$ cat src/rtl/calc_pkg.sv
// Shared types and constants for the result-to-BCD display path.
package calc_pkg;

   localparam int IN_W        = 16;
   localparam int INT_DIGITS  = 5;
   localparam int OUT_DIGITS  = 3;
   localparam int CNT_W       = $clog2(IN_W);
   localparam int MAX_DISPLAY = 999;
   localparam logic [3:0] SAT_DIGIT = 4'd9;

   typedef logic [3:0] bcd_t;
   typedef bcd_t [INT_DIGITS-1:0] bcd_vec_t;

   typedef enum logic [1:0] {IDLE, SHIFT, DONE} state_t;

   // True when the converted value cannot be shown on three display digits.
   function automatic logic bcd_exceeds_display(bcd_vec_t d);
      logic [13:0] low_val;
      low_val = 14'(d[2]) * 14'd100 + 14'(d[1]) * 14'd10 + 14'(d[0]);
      return (d[4] != 4'd0) || (d[3] != 4'd0) || (low_val > 14'(MAX_DISPLAY));
   endfunction

endpackage

$ cat src/rtl/result_bcd_converter_if.sv
// Start/result request and converted-digit response bundle for the BCD stage.
interface result_bcd_converter_if;
   import calc_pkg::*;

   logic             start;
   logic [IN_W-1:0]  result;
   logic             busy;
   logic             done;
   logic             neg;
   logic             overflow;
   bcd_t             bcd_hundreds;
   bcd_t             bcd_tens;
   bcd_t             bcd_ones;

   modport master (
      output start, result,
      input  busy, done, neg, overflow, bcd_hundreds, bcd_tens, bcd_ones
   );

   modport slave (
      input  start, result,
      output busy, done, neg, overflow, bcd_hundreds, bcd_tens, bcd_ones
   );

endinterface

$ cat src/rtl/bcd_add3_digit.sv
// Double-dabble correction for one BCD digit: add 3 when the digit is 5 or more.
module bcd_add3_digit
   import calc_pkg::*;
(
   input  bcd_t din,
   output bcd_t dout
);

   assign dout = (din >= 4'd5) ? bcd_t'(din + 4'd3) : din;

endmodule

$ cat src/rtl/result_bcd_converter.sv
// Iterative binary-to-BCD converter for the signed ALU result feeding the display.
// state | meaning
// IDLE  | waiting for start; captures sign and magnitude of result
// SHIFT | one add-3/shift iteration per clock, IN_W iterations
// DONE  | registers sign, saturation and digits, pulses done
module result_bcd_converter
   import calc_pkg::*;
(
   input  logic                   clk,
   input  logic                   rst,
   result_bcd_converter_if.slave  bus
);

   localparam int SH_W = INT_DIGITS * 4 + IN_W;
   localparam logic [CNT_W-1:0] CNT_LAST = CNT_W'(IN_W - 1);

   state_t                  state;
   logic [CNT_W-1:0]        bit_cnt;
   bcd_vec_t                digits;
   bcd_vec_t                digits_adj;
   bcd_vec_t                digits_next;
   logic [IN_W-1:0]         mag;
   logic [IN_W-1:0]         mag_next;
   logic [IN_W-1:0]         mag_in;
   logic [SH_W-1:0]         shift_vec;
   logic                    neg_cap;
   logic                    busy_r;
   logic                    done_r;
   logic                    neg_r;
   logic                    ovf_r;
   bcd_t [OUT_DIGITS-1:0]   dout_r;

   for (genvar gi = 0; gi < INT_DIGITS; gi++) begin : g_add3
      bcd_add3_digit u_add3 (
         .din  (digits[gi]),
         .dout (digits_adj[gi])
      );
   end

   assign shift_vec = {digits_adj, mag} << 1;
   assign {digits_next, mag_next} = shift_vec;

   // Unsigned magnitude: -32768 becomes 16'h8000 and is read as 32768.
   assign mag_in = bus.result[IN_W-1] ? (~bus.result + IN_W'(1)) : bus.result;

   always_ff @(posedge clk) begin
      if (rst) begin
         state   <= IDLE;
         bit_cnt <= '0;
         digits  <= '0;
         mag     <= '0;
         neg_cap <= 1'b0;
         busy_r  <= 1'b0;
         done_r  <= 1'b0;
         neg_r   <= 1'b0;
         ovf_r   <= 1'b0;
         dout_r  <= '0;
      end else begin
         done_r <= 1'b0;
         case (state)
            IDLE: begin
               if (bus.start) begin
                  neg_cap <= bus.result[IN_W-1];
                  mag     <= mag_in;
                  digits  <= '0;
                  bit_cnt <= '0;
                  busy_r  <= 1'b1;
                  state   <= SHIFT;
               end
            end
            SHIFT: begin
               digits  <= digits_next;
               mag     <= mag_next;
               bit_cnt <= bit_cnt + 1'b1;
               if (bit_cnt == CNT_LAST) begin
                  state <= DONE;
               end
            end
            DONE: begin
               done_r <= 1'b1;
               busy_r <= 1'b0;
               neg_r  <= neg_cap;
               if (bcd_exceeds_display(digits)) begin
                  ovf_r  <= 1'b1;
                  dout_r <= {OUT_DIGITS{SAT_DIGIT}};
               end else begin
                  ovf_r  <= 1'b0;
                  dout_r <= digits[OUT_DIGITS-1:0];
               end
               state <= IDLE;
            end
            default: state <= IDLE;
         endcase
      end
   end

   assign bus.busy         = busy_r;
   assign bus.done         = done_r;
   assign bus.neg          = neg_r;
   assign bus.overflow     = ovf_r;
   assign bus.bcd_hundreds = dout_r[2];
   assign bus.bcd_tens     = dout_r[1];
   assign bus.bcd_ones     = dout_r[0];

endmodule
$ cat src/flat_wrapper.sv
// flat-port wrapper written by rule: the top's interface ports become plain ports
module result_bcd_converter_flat import calc_pkg::*;
  (clk, rst, bus_start, bus_result, bus_busy, bus_done, bus_neg, bus_overflow, bus_bcd_hundreds, bus_bcd_tens, bus_bcd_ones);
  result_bcd_converter_if bus_i ();
  input  logic clk;
  input  logic rst;
  input wire logic [$bits(bus_i.start)-1:0] bus_start;
  input wire logic [$bits(bus_i.result)-1:0] bus_result;
  output wire logic [$bits(bus_i.busy)-1:0] bus_busy;
  output wire logic [$bits(bus_i.done)-1:0] bus_done;
  output wire logic [$bits(bus_i.neg)-1:0] bus_neg;
  output wire logic [$bits(bus_i.overflow)-1:0] bus_overflow;
  output wire logic [$bits(bus_i.bcd_hundreds)-1:0] bus_bcd_hundreds;
  output wire logic [$bits(bus_i.bcd_tens)-1:0] bus_bcd_tens;
  output wire logic [$bits(bus_i.bcd_ones)-1:0] bus_bcd_ones;
  assign bus_i.start = bus_start;
  assign bus_i.result = bus_result;
  assign bus_busy = bus_i.busy;
  assign bus_done = bus_i.done;
  assign bus_neg = bus_i.neg;
  assign bus_overflow = bus_i.overflow;
  assign bus_bcd_hundreds = bus_i.bcd_hundreds;
  assign bus_bcd_tens = bus_i.bcd_tens;
  assign bus_bcd_ones = bus_i.bcd_ones;
  result_bcd_converter u_core (.clk(clk), .rst(rst), .bus(bus_i));
endmodule
$ cat config.mk
export PLATFORM = asap7
export DESIGN_NAME = result_bcd_converter_flat
export DESIGN_NICKNAME = d
export VERILOG_FILES = /design/src/rtl/calc_pkg.sv /design/src/rtl/result_bcd_converter_if.sv /design/src/rtl/bcd_add3_digit.sv /design/src/rtl/result_bcd_converter.sv /design/src/flat_wrapper.sv
export SDC_FILE = /design/constraint.sdc
export NUM_CORES = 1
export LEC_CHECK = 0
export BUFFER_PORTS_ARGS = -buffer_cell BUFx4_ASAP7_75t_R
export CAP_MARGIN = 20
export CELL_PAD_IN_SITES_DETAIL_PLACEMENT = 1
export CELL_PAD_IN_SITES_GLOBAL_PLACEMENT = 1
export CORE_ASPECT_RATIO = 0.8
export CORE_MARGIN = 1
export CORE_UTILIZATION = 43
export CORNER = TC
export CTS_CLUSTER_DIAMETER = 10
export DETAILED_ROUTE_END_ITERATION = 16
export HOLD_SLACK_MARGIN = 6.0
export PLACE_DENSITY_LB_ADDON = 0.1
export SETUP_SLACK_MARGIN = 10.0
export SYNTH_ARGS = -nofsm -noshare
export SYNTH_HDL_FRONTEND = slang
export SYNTH_SLANG_ARGS = --single-unit
$ cat constraint.sdc
# times in ps, capacitances in fF
create_clock -name clk -period 430 [get_ports clk]
set_input_delay 86 -clock clk [delete_from_list [all_inputs] [get_ports clk]]
set_output_delay 86 -clock clk [all_outputs]
set_load 2 [all_outputs]
==> PnR_summary.wiki, run 1 <==
{| class="wikitable"
! Metric !! Value
|-
| Total of endpoints with negative setup slack in the final report || 0
|-
| Most numerous cell types in the synthesized netlist || DFFHQNx1, OA21x2, INVx1
|-
| Leading area contributor after synthesis || DFFHQNx1
|-
| Count of port buffers added during placement || 34
|-
| Leakage || 60.33 nW
|-
| Tightest Pin Transition || 188.3 ps
|-
| Arrival time at the worst endpoint || 468 ps
|-
| Clock tree skew after final layout || 3.451 ps
|-
| Post-synth cell types || 40
|-
| Resized cells post-CTS || 0
|-
| Routed length per placed instance || 2.184 µm
|-
| Unrepaired setup endpoints after global routing || true
|-
| Headroom to the max-slew limit || 41.14%
|-
| Die width || 14.69 µm
|-
| Count of pins on the block boundary || 35
|-
| Simple-Gate Fraction of Synth Area || 21.46%
|-
| Share of layout cells above drive strength 1 || 41.29%
|-
| Combinational family with the most area after synthesis || compound AO/OA/AOI/OAI gates
|-
| Number of standard cells after synthesis || 432
|-
| Gr usage total || 8.248%
|-
| Clock tree root driver cell || BUFx4
|-
| Peak ir drop on the vdd network || 0.001519 V
|-
| DR pass1 iterations || 4
|-
| Core region area || 126.2 µm²
|-
| Grt total ovfl || 0
|-
| Via density per instance || 7.332
|-
| Starting utilization of the core area || 43.86%
|-
| Number of buffers between clock root and the deepest sink || 2
|-
| Sum of negative setup slack || 0 ps
|-
| Maximum clock frequency || 2383 MHz
|-
| Post-Layout Inst Area || 61.38 µm²
|-
| Critical path required time || 478 ps
|-
| Number of buffers added to fix hold violations after cts || 0
|-
| Die area || 178.4 µm²
|-
| CP Launch Type || register
|-
| Cell Pwr Density || 5653 nW/µm²
|-
| Routed via count || 3952
|-
| Maximum number of pins on one net before global-route repair || 28
|-
| Tightest Hold Check Type || reg2reg
|-
| Number of global-route vias before repair || 3728
|-
| Diodes inserted || 0
|-
| Most common cell in the netlist || DFFHQNx1
|-
| Post-detailed-route DRC marker count || 0
|-
| Global-route wire length before repair || 1865 µm
|-
| Post-synthesis async set-or-reset flop share || 0%
|-
| CP Capture Type || register
|-
| Initial drt markers || 127
|-
| Number of hold-slack violations in the final timing report || 0
|-
| Count of standard-cell rows || 37
|-
| TritonCTS clock tree || done
|-
| Final-report max-slew violation count || 0
|-
| CTS buffer count || 9
|-
| Final RePlAce weighted congestion || 0.5559
|-
| Crit path kind || reg2reg
|-
| Yosys warnings || 1
|-
| Shortest period the worst path allows || 419.6 ps
|-
| Post-layout util || 48.63%
|-
| Total number of clock tree sinks || 59
|-
| Fraction of synthesized cell area taken by the top area cell type || 31.08%
|-
| HPWL after detailed placement || 816.5 µm
|-
| Die height || 12.15 µm
|-
| Complex-gate fraction of the synthesized area || 28.31%
|-
| Post-synthesis sequential element count || 59
|-
| Share of synthesized area occupied by flip-flops and latches || 31.08%
|-
| Synthesized cell area || 55.36 µm²
|-
| Mean instance size in the synthesized netlist || 0.1281 µm²
|-
| Post-synthesis share of cell area spent on full adders, half adders and majority gates || 2.107%
|-
| Xor/xnor share of the synthesized area || 8.164%
|-
| Period Utilization, post-route || 97.57%
|-
| Most frequently used flop master after synthesis || DFFHQNx1
|-
| Placed standard-cell area || 59.22 µm²
|-
| Largest driver fanout on the critical path || 5
|-
| Max_cap viols || 0
|-
| Level count of the clock H-tree || 3
|-
| Status || completed
|-
| Synthesized netlist net count || 454
|-
| Biggest area contributors in the synthesized netlist || DFFHQNx1, OA21x2, XNOR2x2
|-
| Final ANT Viol Nets || 0
|-
| Number of nets in the final layout || 483
|-
| Clock slew seen by the registers of the worst setup and hold paths || 20 ps
|-
| Final wirelength || 1177 µm
|-
| Area overhead of the layout relative to synthesis || 10.88%
|-
| Skew-Pair Late Insertion Delay || 62 ps
|}
## final timing paths
| path | startpoint | end | slack [ps] | depth (start not counted) |
|---|---|---|---|---|
| setup / recovery | u_core.digits[6] | u_core.bus.bcd_ones[1] | 10 | 11 |
| hold / removal | u_core.mag[15] | u_core.digits[0] | 54 | 1 |
| setup reg to reg | u_core.digits[6] | u_core.bus.bcd_ones[1] | 10 | 11 |
| hold reg to reg | u_core.mag[15] | u_core.digits[0] | 54 | 1 |
## metrics by stage
stage | power, mW | hold WS [ps] | setup slack (ps) | std cells
final | 0.3470 | 54.11 | 10.43 | 539
after global routing | 0.3581 | 55.74 | -2.500 | 539
after CTS | 0.3500 | 54.80 | 10.01 | 536
after detailed placement | 0.2245 | 54.36 | 3.106 | 521
after global placement | 0.2242 | 54.96 | 11.74 | 521
after floorplan | 0.2146 | 51.11 | -18.24 | 432
## repair_timing
action | CTS | global route
endpoints found under the setup margin | 11 | 11
cloned | 0 | 1
setup buffers | 0 | 2
pin swaps | 1 | 3
## routing by layer
| metal | global-route usage, % | wire [µm] | up-vias | share of wire (%) |
|---|---|---|---|---|
| M5 | 1.835 | 22 | 0 | 1.9 |
| M3 | 15.62 | 555 | 132 | 47 |
| M4 | 2.559 | 67 | 28 | 5.7 |
| M7 | 0 | 0 | - | 0 |
| M6 | 0 | 0 | 0 | 0 |
| M2 | 20.30 | 532 | 2246 | 45 |
| M1 | - | - | 1546 | - |
## flip-flops by register name, indices dropped and copies added, names as in the netlist
name	cells
u_core.bus.bcd_hundreds	4
u_core.bus.bcd_ones	4
u_core.bus.busy	1
u_core.bus.neg	1
u_core.digits	20
u_core.state	2
u_core.bus.overflow	1
u_core.neg_cap	1
u_core.bus.bcd_tens	4
u_core.mag	16
u_core.bit_cnt	4
u_core.bus.done	1
## report_power, final
part	total, mW	internal (mW)	switching (mW)
Sequential	0.171	0.168	0.00309
Clock	0.129	0.0717	0.0571
Combinational	0.0468	0.0242	0.0226
## area by class of cell
type                            instances  area [µm²]
Clock buffer                           15       1.750
Multi-Input combinational cell        298       33.48
Timing Repair Buffer                   50       4.870
Inverter                               43       1.925
Sequential cell                        59       17.20
Tap cell                               74       2.158
Fill cell                             847       64.85
## worst max-delay path: stages, from the launching register on
cell,delay (ps)
DFFHQNx1,58
XNOR2x2,42
FAx1,30
INVx1,25
FAx1,37
XNOR2x2,45
AO21x1,25
AO22x1,26
AO33x2,39
OA31x2,33
AO31x2,31
OAI21x1,15
## layout by cell type, fill, tap and decap left out, drive strengths merged, types with 10 or more instances in the layout
cell type  count
BUF           65
AO21          19
INV           43
AO221         15
OA21          49
DFFHQN        59
OAI21         12
NAND2         23
AOI21         10
XNOR2         25
AND2          24
NOR2          21
OR3           30
## kinds of logic after synthesis
| logic type | Yosys count |
|---|---|
| buffers and inverters | 76 |
| and+or+nand+nor | 127 |
| xor gates and xnor gates | 28 |
| AOI/OAI and AO/OA | 135 |
| adders and majority gates | 7 |
| DFF | 59 |
(Power assumes the default switching activity.)
==> inputs of run 2 (changes only) <==
Settings changed: CORE_ASPECT_RATIO 0.8 to 0.9.
==> run 2 against run 1 <==
Compared with the run above: critical path depth unchanged; non-clock buffer count decreased by 5; clock power increased by 17%; register-to-register slack improved by 5 ps; critical endpoint is now u_core.bus.bcd_tens[1]; first-iteration DRC count decreased by 13%; hold slack got worse by 0.30 ps; sequential cell count unchanged.
==> PnR_summary.wiki, run 2 (same netlist as run 1, synthesis figures left out) <==
{| class="wikitable"
! Metric !! Value
|-
| Final wirelength || 1123 µm
|-
| Number of hold-slack violations in the final timing report || 0
|-
| Number of global-route vias before repair || 3785
|-
| Starting utilization of the core area || 44.05%
|-
| Count of standard-cell rows || 39
|-
| Internal cell power || 275.8 µW
|-
| Critical hold path startpoint || u_core.mag[15]
|-
| Via density per instance || 7.202
|-
| Headroom to the max-slew limit || 43.69%
|-
| Series of cell instances along the critical path || XNOR2x2, FAx1, INVx1, FAx1, XNOR2x2, AO21x1, AO22x1, AO33x2, OA31x2, AO31x2, OAI21x1
|-
| Skew-Pair Late Insertion Delay || 64 ps
|-
| M2 WL || 466 µm
|-
| Level count of the clock H-tree || 3
|-
| Leakage || 60.10 nW
|-
| Count of port buffers added during placement || 34
|-
| CTS buffer count || 9
|-
| Clock tree root driver cell || BUFx4
|-
| Registers with the highest flip-flop counts || u_core.digits: 20 flops, u_core.mag: 16 flops
|-
| DR pass1 iterations || 4
|-
| Switching power as a share of total power || 24.99%
|-
| Critical path required time || 481 ps
|-
| CP Launch Type || register
|-
| Final RePlAce weighted congestion || 0.5258
|-
| Initial drt markers || 111
|-
| Flip-flop count of the largest register after layout || 20
|-
| Tightest Hold Check Type || reg2reg
|-
| Status || completed
|-
| Total of endpoints with negative setup slack in the final report || 0
|-
| Commonest non-fill, non-tap cells in the layout || DFFHQNx1, OA21x2, BUFx4
|-
| HPWL after detailed placement || 769.2 µm
|-
| Combinational power share || 12.5%
|-
| TritonCTS clock tree || done
|-
| Die width || 13.96 µm
|-
| Total net switching power || 91.92 µW
|-
| Post-placement setup slack || 3.958 ps
|-
| First element of the critical path || u_core.digits[6]
|-
| Total number of clock tree sinks || 59
|-
| Resized cells post-CTS || 0
|-
| Maximum number of pins on one net before global-route repair || 35
|-
| Max_cap viols || 0
|-
| Count of pins on the block boundary || 35
|-
| Global-route wire length before repair || 1830 µm
|-
| CP Capture Type || register
|-
| Shortest period the worst path allows || 414.3 ps
|-
| Placed standard-cell area || 58.99 µm²
|-
| Register name with the most flops || u_core.digits
|-
| Number of buffers added to fix hold violations after cts || 0
|-
| Startpoint of the most critical register-to-register path || u_core.digits[6]
|-
| Clock slew seen by the registers of the worst setup and hold paths || 22 ps
|-
| Grt total ovfl || 0
|-
| Area overhead of the layout relative to synthesis || 10.90%
|-
| Die area || 178.2 µm²
|-
| Cell Pwr Density || 5991 nW/µm²
|-
| Share of power burned in registers || 46.5%
|-
| M3 routed wirelength || 565 µm
|-
| Post-Layout Inst Area || 61.40 µm²
|-
| Number of buffers between clock root and the deepest sink || 2
|-
| Clock power share || 41.0%
|-
| Tightest Pin Transition || 180.2 ps
|-
| Arrival time at the worst endpoint || 465 ps
|-
| Maximum single-stage delay on the critical path || 59 ps
|-
| Maximum clock frequency || 2414 MHz
|-
| Routed length per placed instance || 2.083 µm
|-
| Leading cell type in the layout, fill and taps excluded || DFFHQNx1
|-
| Diodes inserted || 0
|-
| M4 wire length || 64 µm
|-
| Gr usage total || 8.026%
|-
| Share of layout cells above drive strength 1 || 40.78%
|-
| Die height || 12.76 µm
|-
| Minimum setup slack in the final design || 15.74 ps
|-
| Core region area || 125.7 µm²
|-
| Unrepaired setup endpoints after global routing || true
|-
| Clock tree skew after final layout || 3.628 ps
|-
| Peak ir drop on the vdd network || 0.002073 V
|-
| Crit path kind || reg2reg
|-
| Final ANT Viol Nets || 0
|-
| Largest driver fanout on the critical path || 5
|-
| Final-report max-slew violation count || 0
|-
| Number of nets in the final layout || 478
|-
| Routed via count || 3882
|-
| Post-detailed-route DRC marker count || 0
|-
| Period Utilization, post-route || 96.34%
|-
| Cell with the biggest individual delay on the critical path || DFFHQNx1
|}
## run 2: final cells by class
class                      count  area (µm²)
inverter                      43       1.925
timing repair buffer          45       4.432
sequential                    59       17.20
clock inverter                 4      0.3208
multi-input combinational    298       33.48
tap                           78       2.274
clock buffer                  12       1.764
fill                         840       64.27
## run 2: path summary, 6_finish.rpt
path                            end  slack, ps  cells after the start
max          u_core.bus.bcd_tens[1]         16                     11
min                u_core.digits[0]         54                      1
max reg2reg  u_core.bus.bcd_tens[1]         16                     11
min reg2reg        u_core.digits[0]         54                      1
## run 2: routing by layer
metal  global-route usage, %  share of wire (%)  vias up
M1                         -                  -     1536
M2                     17.85                 41     2179
M3                     16.24                 50      137
M4                     2.850                5.7       30
M5                     2.168                2.3        0
M6                         0                  0        0
M7                         0                  0        -
## run 2: critical path: cells and delay by family, from the launching register on
kind	cells	cell delay (ps)
compound gates	6	166
flops	1	59
buf+inv	1	23
fa+ha+maj	2	64
xor+xnor	2	88
## run 2: metrics by stage
stage / util [%] / std cells / setup TNS, ps / power, mW / hold slack, ps
2_1_floorplan: - / 432 / -165.8 / 0.2146 / 51.11
3_3_place_gp: 46.94 / 521 / 0 / 0.2235 / 53.06
3_5_place_dp: 46.94 / 521 / 0 / 0.2239 / 53.66
4_1_cts: 48.79 / 538 / 0 / 0.3708 / 54.04
5_1_grt: 48.86 / 539 / 0 / 0.3778 / 55.91
6_report: 48.86 / 539 / 0 / 0.3678 / 53.81
## run 2: timing repair
action	in CTS	in global routing
gates cloned	1	0
pin swaps	0	2
setup endpoints to repair	10	11
setup buffers	0	1
## run 2: power by group through the flow
| stage | combinational, mW | sequential (mW) | clock (mW) |
|---|---|---|---|
| final | 0.0459 | 0.171 | 0.151 |
| after global placement | 0.0458 | 0.178 | 0 |
| after CTS | 0.0464 | 0.171 | 0.153 |
| after global routing | 0.0483 | 0.171 | 0.158 |
| after floorplan | 0.0376 | 0.177 | 0 |
| after detailed placement | 0.0462 | 0.178 | 0 |
==> inputs of run 3 (changes only) <==
Settings changed: CORE_ASPECT_RATIO 0.9 to 0.7, PLACE_DENSITY set to 0.89, PLACE_DENSITY_LB_ADDON 0.1 to unset.
==> run 3 against run 2 <==
Compared with the run above: hold slack better by 0.59 ps; count of clock-buffer cells in the layout is 2 higher; setup slack worse by 2.6 ps; clock power is 23% lower; final cell count is 1.5% lower; wire length is 0.36% higher; largest power group unchanged; critical endpoint is now u_core.bus.bcd_hundreds[1]; die area is 0.37% higher; sequential power hardly changed; largest cell class unchanged; non-clock buffer count is 3 higher.
==> PnR_summary.wiki, run 3 (same netlist as run 1, synthesis figures left out) <==
{| class="wikitable"
! Metric !! Value
|-
| Leading cell type in the layout, fill and taps excluded || DFFHQNx1
|-
| Number of hold-slack violations in the final timing report || 0
|-
| Final RePlAce weighted congestion || 0.5577
|-
| Post-detailed-route DRC marker count || 0
|-
| Number of buffers between clock root and the deepest sink || 2
|-
| Tightest Hold Check Type || reg2reg
|-
| Post-Layout Cell Count || 531
|-
| Layout filler cell count || 800
|-
| Area overhead of the layout relative to synthesis || 9.850%
|-
| Placed standard-cell area || 58.96 µm²
|-
| Final-report max-slew violation count || 0
|-
| Cell depth of the worst setup path || 11
|-
| Arrival time at the worst endpoint || 465 ps
|-
| Leakage || 59.44 nW
|-
| Final ANT Viol Nets || 0
|-
| Final wirelength || 1127 µm
|-
| Headroom to the max-slew limit || 62.73%
|-
| Tightest Pin Transition || 119.3 ps
|-
| Resized cells post-CTS || 0
|-
| Maximum number of pins on one net before global-route repair || 35
|-
| Clock slew seen by the registers of the worst setup and hold paths || 20 ps
|-
| CTS buffer count || 9
|-
| Level count of the clock H-tree || 3
|-
| Starting utilization of the core area || 44.67%
|-
| Post-Layout Inst Area || 60.81 µm²
|-
| Number of cell instances on the worst register-to-register path || 11
|-
| Register name with the most flops || u_core.digits
|-
| Peak ir drop on the vdd network || 0.001838 V
|-
| Flip-flop count of the largest register after layout || 20
|-
| Number of global-route vias before repair || 3753
|-
| Die area || 178.8 µm²
|-
| Maximum clock frequency || 2399 MHz
|-
| Clock tree skew after final layout || 3.242 ps
|-
| Die width || 15.56 µm
|-
| Core region area || 123.9 µm²
|-
| Total of endpoints with negative setup slack in the final report || 0
|-
| Cell with the biggest individual delay on the critical path || DFFHQNx1
|-
| Hold_ws || 54.40 ps
|-
| Placed cells || 514
|-
| Register cell area after layout || 17.20 µm²
|-
| Gr usage total || 7.637%
|-
| Share of layout cells above drive strength 1 || 41.04%
|-
| Status || completed
|-
| Critical path required time || 478 ps
|-
| Period Utilization, post-route || 96.95%
|-
| Crit path kind || reg2reg
|-
| Number of nets in the final layout || 481
|-
| Sum of negative setup slack || 0 ps
|-
| Count of standard-cell rows || 34
|-
| Shortest period the worst path allows || 416.9 ps
|-
| CP Capture Type || register
|-
| Diodes inserted || 0
|-
| Grt total ovfl || 0
|-
| Global-route wire length before repair || 1806 µm
|-
| Via density per instance || 7.535
|-
| Die height || 11.49 µm
|-
| Count of port buffers added during placement || 34
|-
| Category of cells accounting for the largest share of critical-path delay || compound AO/OA/AOI/OAI gates
|-
| DR pass1 iterations || 3
|-
| Registers with the highest flip-flop counts || u_core.digits: 20 flops, u_core.mag: 16 flops
|-
| Post-layout util || 49.07%
|-
| Unrepaired setup endpoints after global routing || true
|-
| Routed via count || 4001
|-
| CP Launch Type || register
|-
| Hold path depth || 1
|-
| Number of buffer and inverter instances along the worst setup path || 1
|-
| Skew-Pair Late Insertion Delay || 61 ps
|-
| Cell Pwr Density || 5494 nW/µm²
|-
| Total number of clock tree sinks || 59
|-
| Initial drt markers || 87
|-
| Max_cap viols || 0
|-
| Commonest non-fill, non-tap cells in the layout || DFFHQNx1, OA21x2, BUFx4
|-
| TritonCTS clock tree || done
|-
| HPWL after detailed placement || 806.4 µm
|-
| Series of cell instances along the critical path || XNOR2x2, FAx1, INVx1, FAx1, XNOR2x2, AO21x1, AO22x1, AO33x2, OA31x2, AO31x2, OAI21x1
|-
| Clock tree root driver cell || BUFx4
|-
| Multi-input combinational cell area || 33.48 µm²
|-
| Largest driver fanout on the critical path || 5
|-
| Routed length per placed instance || 2.122 µm
|-
| Count of pins on the block boundary || 35
|-
| Maximum single-stage delay on the critical path || 59 ps
|}
==> run 3: cell count changes in the layout (fill, tap and decap cells not counted), sizes merged <==
cell  delta
BUF      +5
INV      -3
==> run 3: routing by layer <==
layer,vias up,global-route usage [%],wire [µm]
M7,-,0,0
M6,0,0,0
M5,0,1.832,24
M4,29,2.351,93
M3,203,14.53,538
M2,2227,18.52,470
M1,1542,-,-
==> run 3: worst paths after layout <==
kind	start	to	slack [ps]
worst max-delay path	u_core.digits[6]	u_core.bus.bcd_hundreds[1]	13
worst min-delay path	u_core.mag[15]	u_core.digits[0]	54
worst max register to register	u_core.digits[6]	u_core.bus.bcd_hundreds[1]	13
worst min register to register	u_core.mag[15]	u_core.digits[0]	54
==> run 3: stage by stage <==
step                power (mW)  setup WS [ps]
floorplan               0.2146         -18.24
global placement        0.2239          12.83
detailed placement      0.2245          5.554
CTS                     0.3346          12.74
global route            0.3413          2.804
finish                  0.3341          13.13
==> run 3: layout make-up <==
type                            count  share of cell area [%]
Clock buffer                       14                   2.398
Clock inverter                      1                  0.1199
Inverter                           43                   3.165
Multi-Input combinational cell    298                   55.05
Sequential cell                    59                   28.29
Tap cell                           68                   3.261
Timing Repair Buffer               48                   7.720
==> run 3: report_power, final <==
part           switching [mW]  internal [mW]
clock network          0.0582         0.0575
logic                  0.0224         0.0245
registers             0.00327          0.168
total                  0.0839          0.250
==> run 3: what timing repair did <==
item | CTS | global route
pin swaps | 1 | 3
setup buffers | 0 | 1
cloned | 0 | 1
endpoints found under the setup margin | 7 | 11
hold buffers | 0 | 0
